===== src/rtl/dds_pkg.sv =====
// dds_pkg: shared widths, FSM state encoding and LFSR constants for the DDS phase generator.
package dds_pkg;
    localparam int FREQ_WORD_WIDTH  = 24;
    localparam int PHASE_WORD_WIDTH = 8;
    localparam int BITWIDTH         = 16;
    typedef enum logic [1:0] {IDLE, RUN, SWEEP} state_t;
    // Galois form of x^16+x^14+x^13+x^11+1, right-shifting
    localparam logic [15:0] LFSR_SEED = 16'hACE1;
    localparam logic [15:0] LFSR_TAPS = 16'hB400;
endpackage


===== src/rtl/dds_lfsr16.sv =====
// dds_lfsr16: 16-bit Galois LFSR with enable and seed load; reset reloads the package seed.
import dds_pkg::*;
module dds_lfsr16 (
    input  logic        clk,
    input  logic        rst,
    input  logic        i_en,
    input  logic        i_load,
    input  logic [15:0] i_seed,
    output logic [15:0] o_state
);
    logic [15:0] r_lfsr;
    always_ff @(posedge clk or posedge rst) begin
        if (rst)
            r_lfsr <= LFSR_SEED;
        else if (i_load)
            r_lfsr <= i_seed;
        else if (i_en)
            r_lfsr <= (r_lfsr >> 1) ^ (r_lfsr[0] ? LFSR_TAPS : 16'h0000);
    end
    assign o_state = r_lfsr;
endmodule


===== src/rtl/dds_phase_gen.sv =====
// dds_phase_gen: phase-coherent DDS phase accumulator with per-wrap linear frequency sweep.
// Defining DDS_PHASE_DITHER_EN adds LFSR dither to the address path only.
import dds_pkg::*;
module dds_phase_gen #(
    parameter int ACC_WIDTH   = FREQ_WORD_WIDTH,
    parameter int PHASE_WIDTH = PHASE_WORD_WIDTH,
    parameter int STEP_WIDTH  = BITWIDTH
) (
    input  logic                   clk,
    input  logic                   rst,
    input  logic                   en,
    input  logic                   cfg_valid,
    output logic                   cfg_ready,
    input  logic [ACC_WIDTH-1:0]   cfg_freq,
    input  logic [PHASE_WIDTH-1:0] cfg_phase,
    input  logic                   cfg_sweep,
    input  logic [STEP_WIDTH-1:0]  sweep_step,
    input  logic [ACC_WIDTH-1:0]   sweep_stop,
    output logic [PHASE_WIDTH-1:0] addr,
    output logic                   addr_valid,
    output logic                   wrap,
    output logic                   sweep_done
);
    state_t r_state, w_next;
    logic [ACC_WIDTH-1:0]   r_acc, r_freq, r_stop, r_sh_freq, r_sh_stop;
    logic [STEP_WIDTH-1:0]  r_step, r_sh_step;
    logic [PHASE_WIDTH-1:0] r_phase, r_sh_phase, r_addr;
    logic                   r_sh_sweep, r_pending, r_arm, r_addr_valid, r_wrap, r_sweep_done;
    logic [ACC_WIDTH:0]     w_sum, w_nf;
    logic [ACC_WIDTH-1:0]   w_sweep_freq, w_addr_acc;
    logic                   w_active, w_carry, w_xfer, w_apply, w_arm, w_sweep_hit, w_done;

    assign w_active     = (r_state != IDLE) && en;
    assign w_sum        = {1'b0, r_acc} + {1'b0, r_freq};
    assign w_carry      = w_active && w_sum[ACC_WIDTH];
    assign w_xfer       = cfg_valid && !r_pending;
    assign w_apply      = r_pending && ((r_state == IDLE) || w_carry);
    assign w_arm        = w_apply ? r_sh_sweep : r_arm;
    // one extra bit keeps freq + step from wrapping before the clamp
    assign w_nf         = {1'b0, r_freq} + (ACC_WIDTH+1)'(r_step);
    assign w_sweep_freq = (w_nf >= {1'b0, r_stop}) ? r_stop : w_nf[ACC_WIDTH-1:0];
    assign w_sweep_hit  = (r_state == SWEEP) && w_carry && !r_pending;
    assign w_done       = w_sweep_hit && (w_sweep_freq == r_stop);

`ifdef DDS_PHASE_DITHER_EN
    localparam logic [ACC_WIDTH-1:0] DITHER_MASK = {{PHASE_WIDTH{1'b0}}, {(ACC_WIDTH-PHASE_WIDTH){1'b1}}};
    logic [15:0] w_lfsr;
    dds_lfsr16 u_lfsr (
        .clk     (clk),
        .rst     (rst),
        .i_en    (r_state != IDLE),
        .i_load  (1'b0),
        .i_seed  (LFSR_SEED),
        .o_state (w_lfsr)
    );
    assign w_addr_acc = r_acc + (ACC_WIDTH'(w_lfsr) & DITHER_MASK);
`else
    assign w_addr_acc = r_acc;
`endif

    always_comb begin
        w_next = r_state;
        if (r_state == IDLE)
            w_next = en ? (w_arm ? SWEEP : RUN) : IDLE;
        else if (!en)
            w_next = IDLE;
        else if (w_apply)
            w_next = r_sh_sweep ? SWEEP : RUN;
        else if (w_done)
            w_next = RUN;
    end

    always_ff @(posedge clk or posedge rst) begin
        if (rst)
            r_state <= IDLE;
        else
            r_state <= w_next;
    end

    always_ff @(posedge clk or posedge rst) begin
        if (rst) begin
            r_acc        <= '0;
            r_freq       <= '0;
            r_phase      <= '0;
            r_step       <= '0;
            r_stop       <= '0;
            r_sh_freq    <= '0;
            r_sh_phase   <= '0;
            r_sh_sweep   <= 1'b0;
            r_sh_step    <= '0;
            r_sh_stop    <= '0;
            r_pending    <= 1'b0;
            r_arm        <= 1'b0;
            r_addr       <= '0;
            r_addr_valid <= 1'b0;
            r_wrap       <= 1'b0;
            r_sweep_done <= 1'b0;
        end else begin
            if (w_active)
                r_acc <= w_sum[ACC_WIDTH-1:0];
            r_addr       <= w_addr_acc[ACC_WIDTH-1 -: PHASE_WIDTH] + r_phase;
            r_addr_valid <= (r_state != IDLE);
            r_wrap       <= w_carry;
            r_sweep_done <= w_done;
            r_arm        <= w_done ? 1'b0 : w_arm;
            if (w_xfer) begin
                r_sh_freq  <= cfg_freq;
                r_sh_phase <= cfg_phase;
                r_sh_sweep <= cfg_sweep;
                r_sh_step  <= sweep_step;
                r_sh_stop  <= sweep_stop;
            end
            // capture needs !pending and apply needs pending, so they never collide
            r_pending <= w_xfer || (r_pending && !w_apply);
            if (w_apply) begin
                r_freq  <= r_sh_freq;
                r_phase <= r_sh_phase;
                r_step  <= r_sh_step;
                r_stop  <= r_sh_stop;
            end else if (w_sweep_hit)
                r_freq <= w_sweep_freq;
        end
    end

    assign cfg_ready  = !r_pending;
    assign addr       = r_addr;
    assign addr_valid = r_addr_valid;
    assign wrap       = r_wrap;
    assign sweep_done = r_sweep_done;
endmodule


===== config.mk =====
export PLATFORM = ihp-sg13g2
export DESIGN_NAME = dds_phase_gen
export DESIGN_NICKNAME = d
export VERILOG_FILES = /design/src/rtl/dds_pkg.sv /design/src/rtl/dds_lfsr16.sv /design/src/rtl/dds_phase_gen.sv
export SDC_FILE = /design/constraint.sdc
export NUM_CORES = 1
export LEC_CHECK = 0
export BUFFER_PORTS_ARGS = -buffer_cell sg13g2_buf_2
export CORE_MARGIN = 22
export CORE_UTILIZATION = 50
export DETAILED_ROUTE_END_ITERATION = 10
export PLACE_DENSITY = 0.69
export SETUP_SLACK_MARGIN = 0.1
export SLEW_MARGIN = 20
export SYNTH_ARGS = -nofsm -noshare
export SYNTH_HDL_FRONTEND = slang
export SYNTH_HIERARCHICAL = 1
export SYNTH_SLANG_ARGS = --single-unit

===== constraint.sdc =====
create_clock -name clk -period 10 [get_ports clk]
set_input_delay 2.5 -clock clk [delete_from_list [all_inputs] [get_ports clk]]
set_output_delay 2.5 -clock clk [all_outputs]
set_load 0.005 [all_outputs]

==> results of run 1 <==
-- worst register-to-register path: stages (launching register included) --
cell and delay (ns):
dfrbpq_1 0.20, buf_1 0.16, nor2_1 0.17, nor2_1 0.10
a221oi_1 0.41, a21oi_2 0.27, o21ai_1 0.36, a21oi_2 0.12
a221oi_1 0.19, a221oi_1 0.12, nand3b_1 0.15, o21ai_1 0.25
nand2_2 0.15, buf_1 0.14, buf_1 0.17, buf_1 0.15
mux2_1 0.15, nand4_1 0.08
-- layout by cell type, fill, tap and decap left out, types with 43 or more instances in the layout --
master,count
xnor2_1,62
dfrbpq_1,184
a21oi_1,64
buf_1,106
nand3_1,57
nand2_1,122
mux2_1,120
inv_1,56
a22oi_1,43
o21ai_1,97
buf_2,88
nor2_1,84
-- kinds of logic (layout without fill, tap and decap cells) --
| family | Yosys count | in the layout |
|---|---|---|
| AOI/OAI and AO/OA | 269 | 269 |
| muxes | 120 | 120 |
| and+or+nand+nor | 455 | 455 |
| xor gates and xnor gates | 100 | 100 |
| buffers and inverters | 171 | 300 |
| DFF | 184 | 184 |
-- area by class of cell --
| class | instances | share of cell area |
|---|---|---|
| Timing Repair Buffer | 194 | 0.06860 |
| Inverter | 49 | 0.01175 |
| Clock buffer | 49 | 0.06582 |
| Multi-Input combinational cell | 944 | 0.4575 |
| Sequential cell | 184 | 0.3944 |
| Clock inverter | 8 | 0.001906 |
-- metal layers --
metal / vias up / global-route usage / share of wire
Metal1: 4896 / - / -
Metal2: 4296 / 0.2046 / 0.50
Metal3: 291 / 0.1418 / 0.46
Metal4: 6 / 0.0005676 / 0.040
Metal5: - / 0 / 0.00055
-- registers in the layout, indices dropped and copies added (netlist names) --
register	count
addr	8
addr_valid	1
r_acc	24
r_arm	1
r_freq	24
r_pending	1
r_phase	8
r_sh_freq	24
r_sh_phase	8
r_sh_step	16
r_sh_stop	24
r_sh_sweep	1
r_state	2
r_step	16
r_stop	24
sweep_done	1
wrap	1
-- worst paths after layout --
path / to / from
min in group asynchronous: r_sh_stop[17]$_DFFE_PP0P_ / rst
max in group asynchronous: r_sh_freq[13]$_DFFE_PP0P_ / rst
min reg2reg: r_stop[12]$_DFFE_PP0P_ / r_sh_stop[12]$_DFFE_PP0P_
max: r_step[8]$_DFFE_PP0P_ / en
min: r_stop[12]$_DFFE_PP0P_ / r_sh_stop[12]$_DFFE_PP0P_
max reg2reg: r_freq[21]$_DFFE_PP0P_ / r_freq[2]$_DFFE_PP0P_
-- per-stage QoR --
| stage | hold slack, ns | worst slack (ns) |
|---|---|---|
| after floorplan | 0.2623 | 4.169 |
| after global placement | 0.2710 | 5.517 |
| after detailed placement | 0.2758 | 5.451 |
| after CTS | 0.2772 | 5.845 |
| after global routing | 0.2872 | 5.653 |
| final | 0.2780 | 5.813 |
==> flow_metrics.env, run 1 <==
export IMPL_status="finished with violations"
export IMPL_violations="fanout limit"
export IMPL_crit_fanout=8
export IMPL_setup_violations=0
export IMPL_vias=9489
export IMPL_critPathMostFrequentCell="buf_1"
export IMPL_yosysSeqAreaShare=0.4298
export IMPL_yosys_top_cells_count="184 x dfrbpq_1, 122 x nand2_1, 120 x mux2_1, 97 x o21ai_1, 84 x nor2_1"
export IMPL_cts_resized=0
export IMPL_dpl_cell_area_um2=21300
export IMPL_ys_top_cells_by_area="dfrbpq_1 43%, mux2_1 10%, xnor2_1 4.3%"
export IMPL_fin_skew_ns=0.008640
export IMPL_synth_comb_area_leader="simple AND/OR/NAND/NOR gates"
export IMPL_nWellTaps=0
export IMPL_critical_path_top_delay_family="buffers and inverters"
export IMPL_setup_tns_ns=0
export IMPL_crit_buf_inv=7
export IMPL_hold_path_class="reg2reg"
export IMPL_drv_fanout=1
export IMPL_drt_antenna_violating_nets=0
export IMPL_fmax_mhz=238.8
export IMPL_synth_warnings=3
export IMPL_final_seq_area_um2=9014
export IMPL_period_minus_slack_ns=4.187
export IMPL_core_rowCount=54
export IMPL_yosys_area_top_type="dfrbpq_1"
export IMPL_finalMaxSlewViolations=0
export IMPL_fp_coreArea_um2=41740
export IMPL_min_period_over_period=0.4187
export IMPL_slowest_stage="buf_1"
export IMPL_hold_viol_final=0
export IMPL_die_h_um=248.8
export IMPL_drt_iter0_drc=596
export IMPL_crit_arrival_ns=4.44
export IMPL_synth_compound_area_frac=0.1339
export IMPL_post_drt_wl_per_cell_um=28.02
export IMPL_fin_nets=1499
export IMPL_multiInputGateArea_um2=10450
export IMPL_path_depth=12
export IMPL_avgSynthCellArea_um2=16.15
export IMPL_cts_root_buffer_cell="buf_8"
export IMPL_slew_headroom=0.8032
export IMPL_synth_xor_area_frac=0.06920
export IMPL_grt_pass1_vias=9417
export IMPL_ys_flop_type="dfrbpq_1"
export IMPL_fin_area_um2=22850
export IMPL_hold_depth=2
export IMPL_drt_metal2_wl_mm=19.82
export IMPL_synthCells=1299
export IMPL_place_congestion=0.4963
export IMPL_cap_violations=0
export IMPL_final_cells=1428
export IMPL_diodes=0
export IMPL_clkLatencyLatePin_ns=0.37
export IMPL_io_pins=89
export IMPL_path_class="in2reg"
export IMPL_cp_cell_sequence="buf_2 -> nand2_1 -> nor2b_1 -> o21ai_1 -> nand2_1 -> buf_1 -> buf_1 -> buf_1 -> buf_1 -> buf_1 -> buf_1 -> mux2_1"
export IMPL_slowest_delay_ns=0.23
export IMPL_netlist_area_um2=20980
export IMPL_cts_num_sinks=184
export IMPL_start_util=0.5026
export IMPL_port_buffers=88
export IMPL_regToRegSetupSlack_ns=6.51
export IMPL_grt_max_degree=17
export IMPL_synth_cell_type_count=35
export IMPL_synth_top_cell_area_share=0.4298
export IMPL_vias_per_cell=6.645
export IMPL_crit_required_ns=10.25
export IMPL_yosys_area_share_simple=0.1914
export IMPL_routed_wl_mm=40.01
export IMPL_drive_gt1_frac=0.1064
export IMPL_tightest_slew_ns=0.4934
export IMPL_cts_max_path_buffers=3
export IMPL_h_tree_depth=5
export IMPL_syn_nets=1376
export IMPL_synth_most_common_cell="dfrbpq_1"
export IMPL_dr_wl_metal4_mm=1.612
export IMPL_cts_hold_buf=0
export IMPL_numCtsBuffers=49
export IMPL_dp_hpwl_mm=31.30
export IMPL_cts_tree="done"
export IMPL_antenna_found_initial=0
export IMPL_grt_pass1_wl_mm=62.19
export IMPL_clk_pin_slew_ns=0.03
export IMPL_drc=0
export IMPL_reg2reg_depth=17
export IMPL_overflow=0
export IMPL_worst_setup_path_end_kind="flop"
export IMPL_cts_setup_buffers=0
export IMPL_final_util=0.5475
export IMPL_placed_cells=1371
export IMPL_route_metal3_wl_mm=18.56
export IMPL_die_x_um=248.8
export IMPL_layout_area_overhead_vs_synth_pct=8.944
export IMPL_die_area_um2=61910
export IMPL_rsz0062_at_grt="false"
export IMPL_ys_ff_latch=184
export IMPL_synth_area_mux_share=0.1038
export IMPL_first_pass_iters=5
export IMPL_grt_use_total=0.08510
export IMPL_fill_cells=2265
export IMPL_critPathLaunchType="input pin"
Power of run 1 is left out: the tool's default activity adds up to more than one toggle a clock period on the data nets, which glitch-free logic cannot reach.
==> inputs of run 2 (changes only) <==
--- a/config.mk
+++ b/config.mk
@@ -5,11 +5,12 @@
 export SDC_FILE = /design/constraint.sdc
 export NUM_CORES = 1
 export LEC_CHECK = 0
+export ABC_AREA = 1
 export BUFFER_PORTS_ARGS = -buffer_cell sg13g2_buf_2
 export CORE_MARGIN = 22
 export CORE_UTILIZATION = 50
 export DETAILED_ROUTE_END_ITERATION = 10
-export PLACE_DENSITY = 0.69
+export PLACE_DENSITY = 0.73
 export SETUP_SLACK_MARGIN = 0.1
 export SLEW_MARGIN = 20
 export SYNTH_ARGS = -nofsm -noshare
==> constraint.sdc (replaced) <==
create_clock -name clk -period 3.8 [get_ports clk]
set_input_delay 0.95 -clock clk [delete_from_list [all_inputs] [get_ports clk]]
set_output_delay 0.95 -clock clk [all_outputs]
set_load 0.005 [all_outputs]
==> run 2 against run 1 <==
Effect of this change: the run still ends with fanout limit unresolved; cell count down 3.3%; setup slack worse by 5.2 ns; critical path depth up 19; global-route usage down 0.83 points; non-clock buffer count down 15; worst hold slack better by 0.0017 ns; synthesized cell count down 8.2%; die area down 13%; routed wire length down 23%.
==> flow_metrics.env, run 2 <==
export IMPL_cts_hold_buf=0
export IMPL_dp_hpwl_mm=24.31
export IMPL_grt_use_total=0.07680
export IMPL_io_pins=89
export IMPL_grt_max_degree=17
export IMPL_avgSynthCellArea_um2=14.86
export IMPL_tightest_slew_ns=0.3735
export IMPL_fp_coreArea_um2=34760
export IMPL_start_util=0.5095
export IMPL_first_pass_iters=4
export IMPL_cts_root_buffer_cell="buf_8"
export IMPL_synthCells=1192
export IMPL_layout_area_overhead_vs_synth_pct=14.27
export IMPL_path_class="reg2reg"
export IMPL_numCtsBuffers=49
export IMPL_clk_pin_slew_ns=0.03
export IMPL_critPathLaunchType="flop"
export IMPL_cts_num_sinks=184
export IMPL_overflow=0
export IMPL_period_minus_slack_ns=3.198
export IMPL_hold_path_class="reg2reg"
export IMPL_cts_max_path_buffers=3
export IMPL_final_common_cell="nand2_1"
export IMPL_cts_tree="done"
export IMPL_cts_resized=0
export IMPL_setup_tns_ns=0
export IMPL_slew_headroom=0.8510
export IMPL_crit_arrival_ns=3.44
export IMPL_port_buffers=88
export IMPL_netlist_area_um2=17710
export IMPL_fin_nets=1452
export IMPL_drc=0
export IMPL_ys_flop_type="dfrbpq_1"
export IMPL_nWellTaps=0
export IMPL_crit_fanout=8
export IMPL_setup_violations=0
export IMPL_violations="fanout limit"
export IMPL_syn_nets=1269
export IMPL_vias=7874
export IMPL_min_period_over_period=0.8415
export IMPL_status="finished with violations"
export IMPL_diodes=0
export IMPL_yosysSeqAreaShare=0.5090
export IMPL_slowest_delay_ns=0.24
export IMPL_finalMaxSlewViolations=0
export IMPL_slowest_stage="dfrbpq_1"
export IMPL_synth_cell_type_count=28
export IMPL_fin_skew_ns=0.005541
export IMPL_clkLatencyLatePin_ns=0.37
export IMPL_hold_viol_final=0
export IMPL_cap_violations=0
export IMPL_mostFrequentLayoutCells="220 x nand2_1, 184 x dfrbpq_1, 168 x nor2_1, 144 x inv_1, 126 x a21oi_1"
export IMPL_synth_most_common_cell="nand2_1"
export IMPL_worst_setup_path_end_kind="flop"
export IMPL_antenna_found_initial=0
export IMPL_critPathMostFrequentCell="nand2_1"
export IMPL_yosys_top_cells_count="220 x nand2_1, 184 x dfrbpq_1, 168 x nor2_1, 137 x inv_1, 126 x a21oi_1"
export IMPL_drive_gt1_frac=0.1340
export IMPL_routed_wl_mm=30.99
export IMPL_synth_warnings=3
export IMPL_core_rowCount=49
export IMPL_drt_iter0_drc=270
export IMPL_die_h_um=232.2
export IMPL_ys_top_cells_by_area="dfrbpq_1 51%, nand2_1 9.0%, nor2_1 6.9%"
export IMPL_synth_top_cell_area_share=0.5090
export IMPL_grt_pass1_vias=7904
export IMPL_die_area_um2=53920
export IMPL_vias_per_cell=5.702
export IMPL_drv_fanout=1
export IMPL_h_tree_depth=5
export IMPL_drt_antenna_violating_nets=0
export IMPL_post_drt_wl_per_cell_um=22.44
export IMPL_rsz0062_at_grt="false"
export IMPL_place_congestion=0.5124
export IMPL_crit_required_ns=4.04
export IMPL_fmax_mhz=312.7
export IMPL_die_x_um=232.2
export IMPL_yosys_area_top_type="dfrbpq_1"
export IMPL_ys_ff_latch=184
export IMPL_grt_pass1_wl_mm=49.28
export IMPL_cts_setup_buffers=0
## run 2: changes by cell type after synthesis, moves of 34 or more
cell     delta
inv_1      +89
nor2_1     +84
xnor2_1    -42
buf_1      -48
nand2_1    +98
nand4_1    -34
o21ai_1    -66
mux2_1     -94
a21oi_1    +62
## run 2: path summary, 6_finish.rpt
| check | depth (start not counted) | start | slack, ns | endpoint |
|---|---|---|---|---|
| min in group asynchronous | 2 | rst | 0.85 | r_sh_phase[4]$_DFFE_PP0P_ |
| worst min-delay path | 2 | r_sh_stop[3]$_DFFE_PP0P_ | 0.28 | r_stop[3]$_DFFE_PP0P_ |
| worst max-delay path | 31 | r_freq[0]$_DFFE_PP0P_ | 0.60 | r_step[12]$_DFFE_PP0P_ |
| worst min register to register | 2 | r_sh_stop[3]$_DFFE_PP0P_ | 0.28 | r_stop[3]$_DFFE_PP0P_ |
| max in group asynchronous | 6 | rst | 2.01 | r_sh_freq[9]$_DFFE_PP0P_ |
| worst max register to register | 31 | r_freq[0]$_DFFE_PP0P_ | 0.60 | r_step[12]$_DFFE_PP0P_ |
## run 2: worst max-delay path, delay by kind of cell, from the launching register on
kind,cells,cell delay [ns]
and+or+nand+nor,22,1.52
AOI/OAI and AO/OA,5,0.69
buffers and inverters,4,0.62
DFF,1,0.24
## run 2: layer usage
layer | global-route usage | wire length [um] | vias to the layer above
Metal1 | - | - | 4316
Metal2 | 0.1913 | 16610 | 3447
Metal3 | 0.1232 | 13760 | 111
Metal4 | 0 | 614 | 0
Metal5 | 0 | 0 | -
## run 2: per-stage QoR
step / hold WS [ns] / util / area [um2] / setup WS, ns / std cells
6_report: 0.2798 / 0.5822 / 20240 / 0.6023 / 1381
5_1_grt: 0.2971 / 0.5822 / 20240 / 0.1949 / 1381
4_1_cts: 0.2795 / 0.5822 / 20240 / 0.6084 / 1381
3_5_place_dp: 0.2783 / 0.5377 / 18690 / 0.6678 / 1324
3_3_place_gp: 0.2734 / 0.5377 / 18690 / 0.7424 / 1324
2_1_floorplan: 0.2659 / - / 17710 / 1.054 / 1192
## run 2: area by class of cell
class,instances,area (um2)
flip-flops and latches,184,9014
multi-input cells,823,7459
clock inverters,8,43.55
repair buffers,179,1459
inverters,138,758.4
clock buffers,49,1504
fillers,1857,14520
## run 2: kinds of logic (layout without fill, tap and decap cells)
family | Yosys count | count (layout) | synth area share
flops | 184 | 184 | 0.5090
simple gates | 561 | 561 | 0.2550
mux | 26 | 26 | 0.02664
xor+xnor | 50 | 50 | 0.04098
buf+inv | 185 | 374 | 0.06987
compound gates | 186 | 186 | 0.09850
Power of run 2 is left out for the same reason.
